### src/rtl/mem_load_store_unit_if.sv
// MEM-stage bus: pipeline request/response signals plus the data-memory port.
// master = pipeline and memory side, slave = the load/store unit.
interface mem_load_store_unit_if;
  logic [31:0] ALU_Result_MEM;
  logic [31:0] Write_Data_MEM;
  logic        MemRead_MEM;
  logic        MemWrite_MEM;
  logic [1:0]  Mem_Size_MEM;
  logic        Mem_Unsigned_MEM;
  logic [31:0] Read_Data_MEM;
  logic        Stall_MEM;
  logic        Addr_Error_MEM;
  logic [31:0] Mem_Addr;
  logic        Mem_Read;
  logic        Mem_Write;
  logic [31:0] Mem_Write_Data;
  logic [31:0] Mem_Read_Data;

  modport master (
    output ALU_Result_MEM, Write_Data_MEM, MemRead_MEM, MemWrite_MEM,
           Mem_Size_MEM, Mem_Unsigned_MEM, Mem_Read_Data,
    input  Read_Data_MEM, Stall_MEM, Addr_Error_MEM, Mem_Addr,
           Mem_Read, Mem_Write, Mem_Write_Data
  );

  modport slave (
    input  ALU_Result_MEM, Write_Data_MEM, MemRead_MEM, MemWrite_MEM,
           Mem_Size_MEM, Mem_Unsigned_MEM, Mem_Read_Data,
    output Read_Data_MEM, Stall_MEM, Addr_Error_MEM, Mem_Addr,
           Mem_Read, Mem_Write, Mem_Write_Data
  );
endinterface

### src/rtl/mem_load_store_unit.sv
// MEM-stage load/store unit: lane extraction and extension for loads,
// single-cycle word stores and read-modify-write for byte/halfword stores.
module mem_load_store_unit #(
  parameter int unsigned DEPTH_WORDS = 1024
) (
  input logic                   Clk,
  input logic                   Reset,
  mem_load_store_unit_if.slave  bus
);

  localparam int unsigned XLEN = 32;

  typedef enum logic [1:0] {
    IDLE      = 2'd0,
    LOAD_HOLD = 2'd1,
    RMW_WRITE = 2'd2
  } state_t;

  state_t            r_state;
  state_t            w_next_state;
  logic [XLEN-1:0]   r_read_data;
  logic [XLEN-1:0]   r_merge_buf;

  logic [1:0]        w_off;
  logic [1:0]        w_size;
  logic [XLEN-1:0]   w_word_index;
  logic              w_req;
  logic              w_reject;
  logic [4:0]        w_byte_shift;
  logic [4:0]        w_half_shift;
  logic [7:0]        w_lane_byte;
  logic [15:0]       w_lane_half;
  logic [XLEN-1:0]   w_load_ext;
  logic [XLEN-1:0]   w_byte_mask;
  logic [XLEN-1:0]   w_half_mask;
  logic [XLEN-1:0]   w_merged;

  logic              w_mem_read;
  logic              w_mem_write;
  logic [XLEN-1:0]   w_mem_wdata;
  logic              w_stall;
  logic              w_addr_err;
  logic              w_merge_load;
  logic [XLEN-1:0]   w_rd_next;

  assign w_off        = bus.ALU_Result_MEM[1:0];
  assign w_size       = bus.Mem_Size_MEM;
  assign w_word_index = {2'b00, bus.ALU_Result_MEM[31:2]};
  assign w_req        = bus.MemRead_MEM | bus.MemWrite_MEM;

  // Access legality: conflicting request, illegal size, misalignment, range
  assign w_reject = (bus.MemRead_MEM & bus.MemWrite_MEM)
                  | (w_size == 2'b11)
                  | ((w_size == 2'b01) & w_off[0])
                  | ((w_size == 2'b10) & (w_off != 2'b00))
                  | (w_word_index >= XLEN'(DEPTH_WORDS));

  assign w_byte_shift = {w_off, 3'b000};
  assign w_half_shift = {w_off[1], 4'b0000};
  assign w_lane_byte  = 8'(bus.Mem_Read_Data >> w_byte_shift);
  assign w_lane_half  = 16'(bus.Mem_Read_Data >> w_half_shift);

  always_comb begin
    w_load_ext = bus.Mem_Read_Data;
    case (w_size)
      2'b00:   w_load_ext = bus.Mem_Unsigned_MEM ? {24'h0, w_lane_byte}
                                                 : {{24{w_lane_byte[7]}}, w_lane_byte};
      2'b01:   w_load_ext = bus.Mem_Unsigned_MEM ? {16'h0, w_lane_half}
                                                 : {{16{w_lane_half[15]}}, w_lane_half};
      default: w_load_ext = bus.Mem_Read_Data;
    endcase
  end

  // Replace the target lane of the captured word with the store data
  assign w_byte_mask = XLEN'(32'h0000_00FF) << w_byte_shift;
  assign w_half_mask = XLEN'(32'h0000_FFFF) << w_half_shift;

  always_comb begin
    w_merged = bus.Write_Data_MEM;
    if (w_size == 2'b00) begin
      w_merged = (r_merge_buf & ~w_byte_mask)
               | (XLEN'(bus.Write_Data_MEM[7:0]) << w_byte_shift);
    end else if (w_size == 2'b01) begin
      w_merged = (r_merge_buf & ~w_half_mask)
               | (XLEN'(bus.Write_Data_MEM[15:0]) << w_half_shift);
    end
  end

  always_comb begin
    w_next_state = r_state;
    w_mem_read   = 1'b0;
    w_mem_write  = 1'b0;
    w_mem_wdata  = '0;
    w_stall      = 1'b0;
    w_addr_err   = 1'b0;
    w_merge_load = 1'b0;
    w_rd_next    = r_read_data;

    case (r_state)
      IDLE: begin
        if (w_req) begin
          if (w_reject) begin
            w_addr_err = 1'b1;
            w_rd_next  = '0;
          end else if (bus.MemRead_MEM) begin
            w_mem_read   = 1'b1;
            w_stall      = 1'b1;
            w_rd_next    = w_load_ext;
            w_next_state = LOAD_HOLD;
          end else if (w_size == 2'b10) begin
            w_mem_write = 1'b1;
            w_mem_wdata = bus.Write_Data_MEM;
          end else begin
            w_mem_read   = 1'b1;
            w_stall      = 1'b1;
            w_merge_load = 1'b1;
            w_next_state = RMW_WRITE;
          end
        end
      end
      LOAD_HOLD: w_next_state = IDLE;
      RMW_WRITE: begin
        w_mem_write  = 1'b1;
        w_mem_wdata  = w_merged;
        w_next_state = IDLE;
      end
      default: w_next_state = IDLE;
    endcase

    // Reset suppresses every strobe, including a pending RMW write
    if (Reset) begin
      w_mem_read  = 1'b0;
      w_mem_write = 1'b0;
      w_stall     = 1'b0;
      w_addr_err  = 1'b0;
    end
  end

  always_ff @(posedge Clk) begin
    if (Reset) begin
      r_state     <= IDLE;
      r_read_data <= '0;
      r_merge_buf <= '0;
    end else begin
      r_state     <= w_next_state;
      r_read_data <= w_rd_next;
      if (w_merge_load) begin
        r_merge_buf <= bus.Mem_Read_Data;
      end
    end
  end

  assign bus.Read_Data_MEM  = r_read_data;
  assign bus.Stall_MEM      = w_stall;
  assign bus.Addr_Error_MEM = w_addr_err;
  assign bus.Mem_Addr       = w_word_index;
  assign bus.Mem_Read       = w_mem_read;
  assign bus.Mem_Write      = w_mem_write;
  assign bus.Mem_Write_Data = w_mem_wdata;

endmodule

### src/flat_wrapper.sv
// flat-port wrapper written by rule: the top's interface ports become plain ports
module mem_load_store_unit_flat 
#(
  parameter int unsigned DEPTH_WORDS = 1024
)
  (Clk, Reset, bus_ALU_Result_MEM, bus_Write_Data_MEM, bus_MemRead_MEM, bus_MemWrite_MEM, bus_Mem_Size_MEM, bus_Mem_Unsigned_MEM, bus_Mem_Read_Data, bus_Read_Data_MEM, bus_Stall_MEM, bus_Addr_Error_MEM, bus_Mem_Addr, bus_Mem_Read, bus_Mem_Write, bus_Mem_Write_Data);
  mem_load_store_unit_if bus_i ();
  input logic Clk;
  input logic Reset;
  input wire logic [$bits(bus_i.ALU_Result_MEM)-1:0] bus_ALU_Result_MEM;
  input wire logic [$bits(bus_i.Write_Data_MEM)-1:0] bus_Write_Data_MEM;
  input wire logic [$bits(bus_i.MemRead_MEM)-1:0] bus_MemRead_MEM;
  input wire logic [$bits(bus_i.MemWrite_MEM)-1:0] bus_MemWrite_MEM;
  input wire logic [$bits(bus_i.Mem_Size_MEM)-1:0] bus_Mem_Size_MEM;
  input wire logic [$bits(bus_i.Mem_Unsigned_MEM)-1:0] bus_Mem_Unsigned_MEM;
  input wire logic [$bits(bus_i.Mem_Read_Data)-1:0] bus_Mem_Read_Data;
  output wire logic [$bits(bus_i.Read_Data_MEM)-1:0] bus_Read_Data_MEM;
  output wire logic [$bits(bus_i.Stall_MEM)-1:0] bus_Stall_MEM;
  output wire logic [$bits(bus_i.Addr_Error_MEM)-1:0] bus_Addr_Error_MEM;
  output wire logic [$bits(bus_i.Mem_Addr)-1:0] bus_Mem_Addr;
  output wire logic [$bits(bus_i.Mem_Read)-1:0] bus_Mem_Read;
  output wire logic [$bits(bus_i.Mem_Write)-1:0] bus_Mem_Write;
  output wire logic [$bits(bus_i.Mem_Write_Data)-1:0] bus_Mem_Write_Data;
  assign bus_i.ALU_Result_MEM = bus_ALU_Result_MEM;
  assign bus_i.Write_Data_MEM = bus_Write_Data_MEM;
  assign bus_i.MemRead_MEM = bus_MemRead_MEM;
  assign bus_i.MemWrite_MEM = bus_MemWrite_MEM;
  assign bus_i.Mem_Size_MEM = bus_Mem_Size_MEM;
  assign bus_i.Mem_Unsigned_MEM = bus_Mem_Unsigned_MEM;
  assign bus_i.Mem_Read_Data = bus_Mem_Read_Data;
  assign bus_Read_Data_MEM = bus_i.Read_Data_MEM;
  assign bus_Stall_MEM = bus_i.Stall_MEM;
  assign bus_Addr_Error_MEM = bus_i.Addr_Error_MEM;
  assign bus_Mem_Addr = bus_i.Mem_Addr;
  assign bus_Mem_Read = bus_i.Mem_Read;
  assign bus_Mem_Write = bus_i.Mem_Write;
  assign bus_Mem_Write_Data = bus_i.Mem_Write_Data;
  mem_load_store_unit #(.DEPTH_WORDS(DEPTH_WORDS)) u_core (.Clk(Clk), .Reset(Reset), .bus(bus_i));
endmodule
### config.mk
export PLATFORM = ihp-sg13g2
export DESIGN_NAME = mem_load_store_unit_flat
export DESIGN_NICKNAME = d
export VERILOG_FILES = /design/src/rtl/mem_load_store_unit_if.sv /design/src/rtl/mem_load_store_unit.sv /design/src/flat_wrapper.sv
export SDC_FILE = /design/constraint.sdc
export NUM_CORES = 1
export LEC_CHECK = 0
export BUFFER_PORTS_ARGS = -buffer_cell sg13g2_buf_2
export CORE_MARGIN = 20
export CORE_UTILIZATION = 51
export DETAILED_ROUTE_END_ITERATION = 7
export PLACE_DENSITY = 0.83
export SLEW_MARGIN = 5
export SYNTH_ARGS = -nofsm -noshare
export SYNTH_HDL_FRONTEND = slang
export SYNTH_SLANG_ARGS = --single-unit
### constraint.sdc
create_clock -name Clk -period 1.7 [get_ports Clk]
set_input_delay 0.255 -clock Clk [delete_from_list [all_inputs] [get_ports Clk]]
set_output_delay 0.255 -clock Clk [all_outputs]
set_load 0.005 [all_outputs]
# After elaboration in Yosys (flattened, before gate mapping)
# Cells that the tools add are included.
classes:
  reduce_logical: 7
  eq_ne: 5
  magnitude_cmp: 1
  shift: 6
  bitwise_logic: 16
  n_mux: 34
ops:
  columns: ["operator", "count"]
  rows:
  - ["32-bit two-way mux", 10]
  - ["32-bit case mux with 2 select lines", 2]
  - ["32-bit bitwise AND", 2]
  - ["32-bit inverter", 2]
  - ["32-bit bitwise OR", 2]
  - ["16-bit by 5-bit << shifter with 32-bit output", 1]
  - ["16-bit by 5-bit << shifter with 32-bit output, first input constant", 1]
  - ["8-bit by 5-bit << shifter with 32-bit output", 1]
  - ["8-bit by 5-bit << shifter with 32-bit output, first input constant", 1]
  - ["32-bit by 5-bit >> shifter with 16-bit output", 1]
  - ["32-bit by 5-bit >> shifter with 8-bit output", 1]
  - ["30-bit by 11-bit >= comparator with 1-bit output, second input constant", 1]
  - ["1-bit two-way mux", 19]
  - ["2-bit == test, second input constant", 3]
  - ["3-bit AND reduction", 2]
  - ["1-bit bitwise OR", 5]
  - ["2-bit logical NOT", 2]
  - ["2-bit two-way mux", 2]
  - ["2-bit nonzero test", 2]
  - ["1-bit bitwise AND", 3]
  - ["2-bit by 1-bit == test with 1-bit output, second input constant", 1]
  - ["2-bit != test, second input constant", 1]
  - ["1-bit inverter", 2]
  - ["1-bit case mux with 2 select lines", 1]
  - ["2-bit OR reduction", 1]
totals:
  out_inout_bits: 100
  register_bits: 66
  wordCells: 72

# Logic depth before layout (Yosys ltp)
# Gate-level depths: netlist of the first run.
logic_depth:
  ltp_word: 9
  depth_mapped: 10
  mapped_depth_nobuf: 5

# Worst setup path after synthesis of the first run
# OpenSTA, ideal clock, no wires.
synth_path:
  path_kind: "input to output"
  start: "input bus_ALU_Result_MEM[23]"
  end: "output bus_Mem_Write_Data[16]"
  arrival_time_ns: 1.137
  path_slack_ns: 0.308
  required_time_ns: 1.445
  path_stages: 8
  path_cell_list: "nor4_2 -> and3_1 -> buf_8 -> nand4_1 -> o21ai_1 -> buf_4 -> buf_16 -> a21o_1"
synth_via:
  elab_chain_len: 5
synth_lines:
  columns: ["element", "line", "rtl"]
  rows:
  - ["from (decl)", "flat_wrapper.sv:10", "input wire logic [$bits(bus_i.ALU_Result_MEM)-1:0] bus_ALU_Result_MEM;"]
  - ["30-bit by 11-bit >= comparator with 1-bit output", "mem_load_store_unit.sv:56", "| (w_word_index >= XLEN'(DEPTH_WORDS));"]
  - ["1-bit bitwise OR", "mem_load_store_unit.sv:56", null]
  - ["32-bit two-way mux", "mem_load_store_unit.sv:102", "if (w_reject) begin"]
  - ["32-bit two-way mux", "mem_load_store_unit.sv:101", "if (w_req) begin"]
  - ["32-bit case mux with 2 select lines", "mem_load_store_unit.sv:99", "case (r_state)"]
  - ["to (decl)", "flat_wrapper.sv:23", "output wire logic [$bits(bus_i.Mem_Write_Data)-1:0] bus_Mem_Write_Data;"]
# No other way between the ends.

# Worst setup path in the final report of the first run
layout_path:
  start: "register u_core.r_state[0]"
  end: "output bus_Mem_Write_Data[28]"
layout_via:
  elab_chain_len: 2
layout_lines:
  columns: ["element", "line", "rtl"]
  rows:
  - ["from (decl)", "mem_load_store_unit.sv:19", "state_t r_state;"]
  - ["from (signal assigned)", "mem_load_store_unit.sv:145", "r_state <= w_next_state;"]
  - ["2-bit == test / 2-bit logical NOT (equally long branches)", "mem_load_store_unit.sv:99", null]
  - ["32-bit case mux with 2 select lines *", "mem_load_store_unit.sv:99", null]
# Every way passes the cells marked *; elsewhere a longest branch is shown, timed or not.

==> reports/metrics.yaml, run 1 <==
status: "finished, violations left"
violations: "fanout limit, setup timing"
powerDensity_mw_per_mm2: 347
crit_path_max_incr_delay_ns: 0.19
critical_path.max_fanout: 5
routed-wl-metal3_um: 10000
cts_max_level: 4
drv_fanout: 1
synth.distinct_cells: 34
grt_remaining_overflow: 0
min_period_over_period_pct: 106
cts_buffers: 17
hpwlAfterDp_um: 19300
grt.metal4_usage_pct: 1.15
holdWs_ns: 0.122
clock_tree.buffer_depth: 2
antenna_found_initial: 0
crit_path_start_kind: "register"
p_total_mw: 3.60
grtUsagemetal2_pct: 27.6
antenna_cells: 0
grt_pass1_wl_um: 34300
end_kind: "primary output"
wl_per_cell_um: 27.5
num_vias: 4871
grt_usage_pct: 11.1
grt_pass1_vias: 4939
die_y_um: 166
drc: 0
ys_ff_latch: 66
wl_metal2_um: 11300
syn_inst: 574
maxSlewHeadroom_pct: 88.0
die-area_mm2: 0.0275
core_mm2: 0.0152
ant_nets: 0
cts.sinks: 66
worstReg2RegStart: "u_core.r_state[0]"
regArea_mm2: 0.00324
post_drt_via_cell_ratio: 5.82
crit_type: "register to primary output"
drt_iter0_markers: 298
yosys_warnings: 1
gp_congestion: 0.630
dr_wl_metal4_um: 1600
fin_cells: 837
synthTopCellsByArea: "dfrbpq_1 (40%), a21o_1 (7.7%), nand2_1 (7.7%)"
cap_violations: 0
yosys.area.top_type_share_pct: 40.1
hold_buffers: 0
placed_area_mm2: 0.00980
leakage_nw: 358
cp.arrival_ns: 1.55
fin_worst_skew_ns: 0.00507
synth.most_common_cell: "nand2_1"
ios: 203
multi_input_area_mm2: 0.00390
routed_wl_um: 23000
worst_slew_pin_slew_ns: 0.301
synth.yosys.seq_area_share_pct: 40.1
cp-startpoint: "u_core.r_state[0]"
peakVddDrop_mv: 9.29
fin_nets: 928
critPathSlowestCell: "dfrbpq_2"
fillCellCount: 770
ys.flop_type: "dfrbpq_1"
syn_to_final_growth_pct: 28.9
slew_violations: 0
path_clk_slew_ns: 0.04
globalRoutemetal3Util_pct: 17.0
grt_max_degree: 17
fin_ws_ns: -0.102
num_tap_cells: 0
finalSetupViolations: 29
synth_area_per_cell_um2: 14.0
finalCriticalPeriod_ns: 1.80
dieWidth_um: 166
critical-path-top-delay-family: "buffers and inverters"
start_util_pct: 53.2
crit_buf_inv: 4
dp.cells: 793
hold_viol: 0
min-delay-start: "bus_Mem_Read_Data[5]"
clock-root-buffer: "buf_4"
dpl_worst_slack_ns: -0.00508
crit_chain: "nor2_2 -> and4_1 -> nand4_1 -> buf_2 -> o21ai_1 -> buf_2 -> buf_1 -> a21o_1 -> buf_2"
setup_tns_ns: -2.19
drtPass1Iterations: 4
synth_common_cells: "nand2_1 (85), dfrbpq_1 (66), o21ai_1 (55), a21oi_1 (53), nor2_1 (52)"
grt_setup_unrepaired: "true"
clk_latency_ns: 0.34
top_usage_layer: "Metal2"
rows: 32
netlist_area_mm2: 0.00806
portBuffers: 180
final_cell_area_mm2: 0.0104
fmax_ghz: 0.555
hold_class: "input port to register"
critPathRequiredTime_ns: 1.44
yosys.area.top_type: "dfrbpq_1"
cts_tree: "done"
post-route-util_pct: 68.6
drive_above_1_share_pct: 27.2
critPathMostFrequentCell: "buf_2"
## cell families (layout without fill, tap and decap cells)
| kind of cell | count (synthesis) | in the layout | synth area share [%] |
|---|---|---|---|
| buf+inv | 102 | 299 | 11.5 |
| compound gates | 174 | 174 | 22.7 |
| mux | 8 | 8 | 2.05 |
| flops | 66 | 66 | 40.1 |
| other cells | 2 | 68 | 0.180 |
| simple gates | 222 | 222 | 23.5 |
## where the power goes
group	switching (mW)	internal [mW]
Sequential	0.0000000492	2.10
Clock	0.462	0.734
Combinational	0.180	0.127
Total	0.642	2.96
## what timing repair did
item	4_1_cts	5_1_grt
endpoints found under the setup margin	29	29
setup buffers	9	4
gates resized for setup	6	5
pin swaps	16	15
## worst reg2reg max path, delay by kind of cell (launching register included)
kind / cells / stage delay [ns]
buffers and inverters: 4 / 0.49
AOI/OAI and AO/OA: 1 / 0.09
DFF: 1 / 0.19
and+or+nand+nor: 4 / 0.57
## placed cells by master (no fill, tap or decap), drive strengths merged
| cell | count |
|---|---|
| buf | 263 |
| nand2 | 85 |
| tiehi | 66 |
| dfrbpq | 66 |
| o21ai | 55 |
| a21oi | 55 |
| nor2 | 52 |
| a21o | 49 |
| inv | 36 |
| and2 | 27 |
| nand2b | 16 |
| nor4 | 14 |
| a221oi | 10 |
| mux2 | 7 |
| or2 | 6 |
| a22oi | 5 |
| nor3 | 5 |
| nand3 | 4 |
| and3 | 4 |
| and4 | 3 |
| nand4 | 3 |
| nor2b | 3 |
| tielo | 2 |
| mux4 | 1 |
## worst paths after layout
| check | endpoint | slack, ns | cells past startpoint |
|---|---|---|---|
| max | bus_Mem_Write_Data[28] | -0.10 | 9 |
| min | u_core.r_merge_buf[5] | 0.12 | 3 |
| max reg2reg | u_core.bus.Read_Data_MEM[8] | 0.24 | 9 |
| min reg2reg | u_core.r_merge_buf[0] | 0.29 | 2 |
## registers in the layout, indices dropped and copies added (netlist names)
name,flops
u_core.bus.Read_Data_MEM,32
u_core.r_merge_buf,32
u_core.r_state,2
## layer usage
| layer | vias up | part of all wire [%] |
|---|---|---|
| Metal1 | 2412 | - |
| Metal2 | 2216 | 49 |
| Metal3 | 238 | 44 |
| Metal4 | 5 | 7.0 |
| Metal5 | - | 0.10 |
## layout make-up
cell class,count,share of cell area [%]
clock buffer,17,3.77
clock inverter,14,0.733
inverter,22,1.21
multi-input combinational,404,37.5
sequential,66,31.2
tie,68,4.75
timing repair buffer,246,20.8
Note: power is estimated with default switching activity, not from simulation.
==> run 2, diff against run 1 <==
Settings changed: CORE_UTILIZATION 51 to 45, PLACE_DENSITY 0.83 to not set, PLACE_DENSITY_LB_ADDON set to 0.05.
==> run 2 against run 1 <==
Via count decreased by 6.1%; sequential power barely moved; die area is 10% higher; critical endpoint is now bus_Mem_Write_Data[16]; first-iteration DRC count fell by 19%; non-clock buffer count fell by 6; setup slack improved by 0.099 ns; flip-flop and latch count is the same; routed wire length down 1.1%; the flow still finishes with violations (fanout limit, setup timing); hold slack worse by 0.0092 ns.
==> reports/metrics.yaml, run 2 (synthesized netlist as in run 1, its figures left out) <==
status: "finished, violations left"
violations: "fanout limit, setup timing"
clock_tree.buffer_depth: 2  # unchanged
start_util_pct: 47.0  # -6.2 points
maxSlewHeadroom_pct: 87.1  # -0.92 points
core_mm2: 0.0171  # +13%
worst_slew_pin_slew_ns: 0.324  # +0.0230 ns
peakVddDrop_mv: 7.56  # -19%
ios: 203  # unchanged
drc: 0  # unchanged
hold_class: "input port to register"
grt_pass1_wl_um: 33700  # -1.7%
drt_iter0_markers: 240  # -19%
cts_tree: "done"
wl_metal2_um: 11500  # +1.7%
drive_above_1_share_pct: 26.6  # -0.65 points
clk_latency_ns: 0.33  # about the same
fin_nets: 922  # -0.65%
num_vias: 4575  # -6.1%
hold_viol: 0  # unchanged
dieWidth_um: 174  # +4.9%
cp.arrival_ns: 1.45  # -0.10 ns
routed-wl-metal3_um: 10600  # +6.1%
cts_buffers: 17  # unchanged
critical_path.max_fanout: 7  # +2
crit_type: "register to primary output"
post_drt_via_cell_ratio: 5.51  # -5.4%
min_period_over_period_pct: 100  # -5.8 points
layout_commonest_cell: "buf_2"
end_kind: "primary output"
grt_pass1_vias: 4795  # -2.9%
wl_per_cell_um: 27.3  # -0.40%
grt_setup_unrepaired: "true"
fin_ws_ns: -0.00340  # +0.0988 ns
grt_max_degree: 17  # unchanged
grt_usage_pct: 10.0  # -1.1 points
die-area_mm2: 0.0302  # +10%
fin_worst_skew_ns: 0.00550  # +0.000424 ns
clock-root-buffer: "buf_4"
path_clk_slew_ns: 0.04  # about the same
routed_wl_um: 22700  # -1.1%
fmax_ghz: 0.587  # +5.8%
powerDensity_mw_per_mm2: 351  # +1.2%
critPathRequiredTime_ns: 1.44  # about the same
antenna_found_initial: 0  # unchanged
die_y_um: 174  # +4.9%
setup_tns_ns: -0.00667  # +2.18 ns
rows: 34  # +6.3%
num_tap_cells: 0  # unchanged
cap_violations: 0  # unchanged
drtPass1Iterations: 4  # unchanged
holdWs_ns: 0.112  # -0.00919 ns
cts_max_level: 4  # unchanged
finalCriticalPeriod_ns: 1.70  # -0.0988 ns
dr_wl_metal4_um: 568  # -65%
gp_congestion: 0.628  # -0.41%
syn_to_final_growth_pct: 28.1
antenna_cells: 0  # unchanged
slew_violations: 0  # unchanged
drv_fanout: 1  # unchanged
portBuffers: 180  # unchanged
hpwlAfterDp_um: 19300  # -0.22%
finalSetupViolations: 3  # -90%
crit_path_start_kind: "register"
grt_remaining_overflow: 0  # unchanged
leakage_nw: 471  # +31%
dpl_worst_slack_ns: 0.0692  # +0.0742 ns
ant_nets: 0  # unchanged
fillCellCount: 1005  # +31%
final_cell_mix: "buf_2 (185), nand2_1 (85), tiehi (66)"
cts.sinks: 66  # unchanged
[run 2: cell count changes in the layout (fill, tap and decap cells not counted), sizes merged]
cell and delta:
buf -6
[run 2: cell type report]
class                      count  area (µm²)  share of cell area, %
multi-input combinational    404        3890                   37.7
sequential                    66        3240                   31.4
timing repair buffer         240        2110                   20.4
tie                           68         494                   4.78
clock buffer                  17         392                   3.80
inverter                      22         125                   1.21
clock inverter                14        76.2                  0.738
[run 2: worst max-delay path, cell delays in order (launching register included)]
cell and delay [ns]:
dfrbpq_2 0.19, nor2_2 0.08, and4_1 0.15, nand4_1 0.12, buf_4 0.12, o21ai_1 0.09, buf_2 0.17, a21o_1 0.12
buf_2 0.08
[run 2: where the power goes]
| group | internal [mW] | total, mW | switching [mW] |
|---|---|---|---|
| combinational | 0.127 | 0.303 | 0.177 |
| sequential | 2.10 | 2.10 | 0.0000000465 |
| clock | 0.733 | 1.22 | 0.486 |
[run 2: repair_timing]
item	4_1_cts	5_1_grt
resized for setup	3	3
setup buffers	3	3
pin swaps	13	11
hold buffers	0	0
setup endpoints to repair	29	29
hold endpoints to repair	0	0
gates cloned	0	0
[run 2: path summary, 6_finish.rpt]
kind                         startpoint                           end  slack, ns  cells past startpoint
setup / recovery      u_core.r_state[1]        bus_Mem_Write_Data[16]     -0.003                      8
hold / removal     bus_Mem_Read_Data[4]         u_core.r_merge_buf[4]       0.11                      3
setup reg to reg      u_core.r_state[1]  u_core.bus.Read_Data_MEM[13]       0.35                      8
hold reg to reg   u_core.r_merge_buf[1]         u_core.r_merge_buf[1]       0.29                      2
[run 2: metrics by stage]
stage / util (%) / cells / power, mW / instance area, µm²
global route: 60.2 / 831 / 3.74 / 10300
global placement: 57.1 / 794 / 2.41 / 9800
floorplan: - / 640 / 2.29 / 8540
finish: 60.2 / 831 / 3.62 / 10300
CTS: 60.0 / 828 / 3.64 / 10300
detailed placement: 57.1 / 794 / 2.42 / 9800
[run 2: per-layer routing]
| layer | vias to the layer above | share of wire [%] | global-route usage [%] |
|---|---|---|---|
| Metal5 | - | 0 | 0 |
| Metal3 | 101 | 47 | 16.5 |
| Metal1 | 2393 | - | - |
| Metal2 | 2081 | 51 | 24.3 |
| Metal4 | 0 | 2.5 | 0.164 |
==> run 3, diff against run 2 <==
Settings changed: SKIP_LAST_GASP set to 1.
==> run 3 against run 2 <==
The flow still finishes with violations (fanout limit, setup timing); largest cell class unchanged; die area did not move; non-clock buffer count did not move; hold slack barely moved.
==> reports/metrics.yaml, run 3 (synthesized netlist as in run 1, its figures left out) <==
min_period_over_period_pct: 100  # about the same
hold_viol: 0  # unchanged
dr_wl_metal4_um: 451  # -21%
ant_nets: 0  # unchanged
cts_tree: "done"
peakVddDrop_mv: 7.56  # about the same
clock_tree.buffer_depth: 2  # unchanged
drt_iter0_markers: 234  # -2.5%
grt_pass1_wl_um: 33700  # unchanged
fmax_ghz: 0.588  # about the same
post_drt_via_cell_ratio: 5.50  # about the same
drive_above_1_share_pct: 26.6  # unchanged
cts_max_level: 4  # unchanged
reg2reg_depth: 8  # unchanged
clk_latency_ns: 0.33  # about the same
critPathMostFrequentCell: "buf_2"
grt_max_degree: 17  # unchanged
cap_violations: 0  # unchanged
fin_cells: 831  # unchanged
powerDensity_mw_per_mm2: 351  # +0.11%
hpwlAfterDp_um: 19300  # unchanged
cts.sinks: 66  # unchanged
regArea_mm2: 0.00324  # unchanged
antenna_cells: 0  # unchanged
setup_tns_ns: -0.00193  # +0.00474 ns
finalSetupViolations: 2  # -1
crit_chain: "nor2_2 -> and4_1 -> nand4_1 -> buf_4 -> o21ai_1 -> buf_2 -> a21o_1 -> buf_2"
fillCellCount: 1005  # unchanged
r2r_slack_ns: 0.34  # about the same
p_total_mw: 3.63  # +0.11%
final_cell_mix: "buf_2 (185), nand2_1 (85), tiehi (66)"
cp-startpoint: "u_core.r_state[1]"
dp.cells: 794  # unchanged
core_mm2: 0.0171  # unchanged
grt_remaining_overflow: 0  # unchanged
wl_per_cell_um: 27.3  # about the same
drtPass1Iterations: 4  # unchanged
wl_metal2_um: 11700  # +1.4%
die_y_um: 174  # unchanged
routed-wl-metal3_um: 10600  # -0.43%
placed_area_mm2: 0.00980  # unchanged
start_util_pct: 47.0  # unchanged
worst_slew_pin_slew_ns: 0.324  # +0.000127 ns
reg2reg_to: "u_core.bus.Read_Data_MEM[13]"
finalCriticalPeriod_ns: 1.70  # -0.00162 ns
violations: "fanout limit, setup timing"
slew_violations: 0  # unchanged
cts_buffers: 17  # unchanged
fin_nets: 922  # unchanged
critical_path.max_fanout: 7  # unchanged
syn_to_final_growth_pct: 28.1  # unchanged
end_kind: "primary output"
grt_pass1_vias: 4795  # unchanged
critPathSlowestCell: "dfrbpq_2"
crit_end: "bus_Mem_Write_Data[16]"
holdWs_ns: 0.112  # -0.00000300 ns
routed_wl_um: 22700  # about the same
die-area_mm2: 0.0302  # unchanged
portBuffers: 180  # unchanged
rows: 34  # unchanged
status: "finished, violations left"
num_tap_cells: 0  # unchanged
ios: 203  # unchanged
fin_worst_skew_ns: 0.00600  # +0.000497 ns
leakage_nw: 471  # about the same
crit_path_start_kind: "register"
final_cell_area_mm2: 0.0103  # unchanged
fin_ws_ns: -0.00178  # +0.00162 ns
gp_congestion: 0.628  # unchanged
critPathRequiredTime_ns: 1.44  # about the same
hold_class: "input port to register"
drc: 0  # unchanged
crit_type: "register to primary output"
antenna_found_initial: 0  # unchanged
maxSlewHeadroom_pct: 87.1  # about the same
layout_commonest_cell: "buf_2"
crit_path_max_incr_delay_ns: 0.19  # about the same
num_vias: 4573  # -0.044%
dieWidth_um: 174  # unchanged
cp.arrival_ns: 1.45  # about the same
worstReg2RegStart: "u_core.r_state[1]"
multi_input_area_mm2: 0.00389  # unchanged
clock-root-buffer: "buf_4"
drv_fanout: 1  # unchanged
grt_usage_pct: 10.0  # unchanged
path_clk_slew_ns: 0.04  # about the same
grt_setup_unrepaired: "true"
-- run 3: cell counts in the layout (fill, tap and decap cells not counted) --
Identical to the previous run, type by type.
-- run 3: worst min path at each step --
stage                                         to  slack [ns]  cells past startpoint                   start
final                      u_core.r_merge_buf[4]        0.11                      3    bus_Mem_Read_Data[4]
after global routing       u_core.r_merge_buf[4]        0.10                      3    bus_Mem_Read_Data[4]
after CTS                  u_core.r_merge_buf[4]        0.10                      3    bus_Mem_Read_Data[4]
after detailed placement   u_core.r_merge_buf[6]        0.29                      2   u_core.r_merge_buf[6]
after global placement    u_core.r_merge_buf[16]        0.28                      2  u_core.r_merge_buf[16]
after floorplan            u_core.r_merge_buf[4]        0.27                      2   u_core.r_merge_buf[4]
-- run 3: cell type report --
type / count / share of cell area [%]
clock inverter: 14 / 0.738
inverter: 22 / 1.21
multi-input combinational: 404 / 37.7
tie: 68 / 4.78
clock buffer: 17 / 3.80
timing repair buffer: 240 / 20.4
sequential: 66 / 31.4
-- run 3: per-stage QoR --
stage	utilization (%)	worst slack, ns
after floorplan	-	0.308
after global placement	57.1	0.114
after detailed placement	57.1	0.0692
after CTS	60.0	-0.00690
after global routing	60.2	-0.119
final	60.2	-0.00178
-- run 3: critical path: cells and delay by family (launching register included) --
| family | cells | cell delay (ns) |
|---|---|---|
| buffers and inverters | 3 | 0.37 |
| DFF | 1 | 0.19 |
| AOI/OAI and AO/OA | 2 | 0.21 |
| and+or+nand+nor | 3 | 0.35 |
-- run 3: routing by layer --
layer,vias up,share of wire (%),global-route usage [%]
Metal5,-,0,0
Metal4,0,2.0,0.164
Metal3,96,47,16.5
Metal2,2083,51,24.3
Metal1,2394,-,-
-- run 3: power by group --
group / switching [mW] / internal (mW)
clock: 0.490 / 0.733
sequential: 0.0000000462 / 2.10
combinational: 0.177 / 0.127
-- run 3: timing repair --
item,in CTS,in global routing
resized for setup,3,3
setup endpoints to repair,29,29
hold buffers,0,0
setup buffers,3,3
pin swaps,13,10
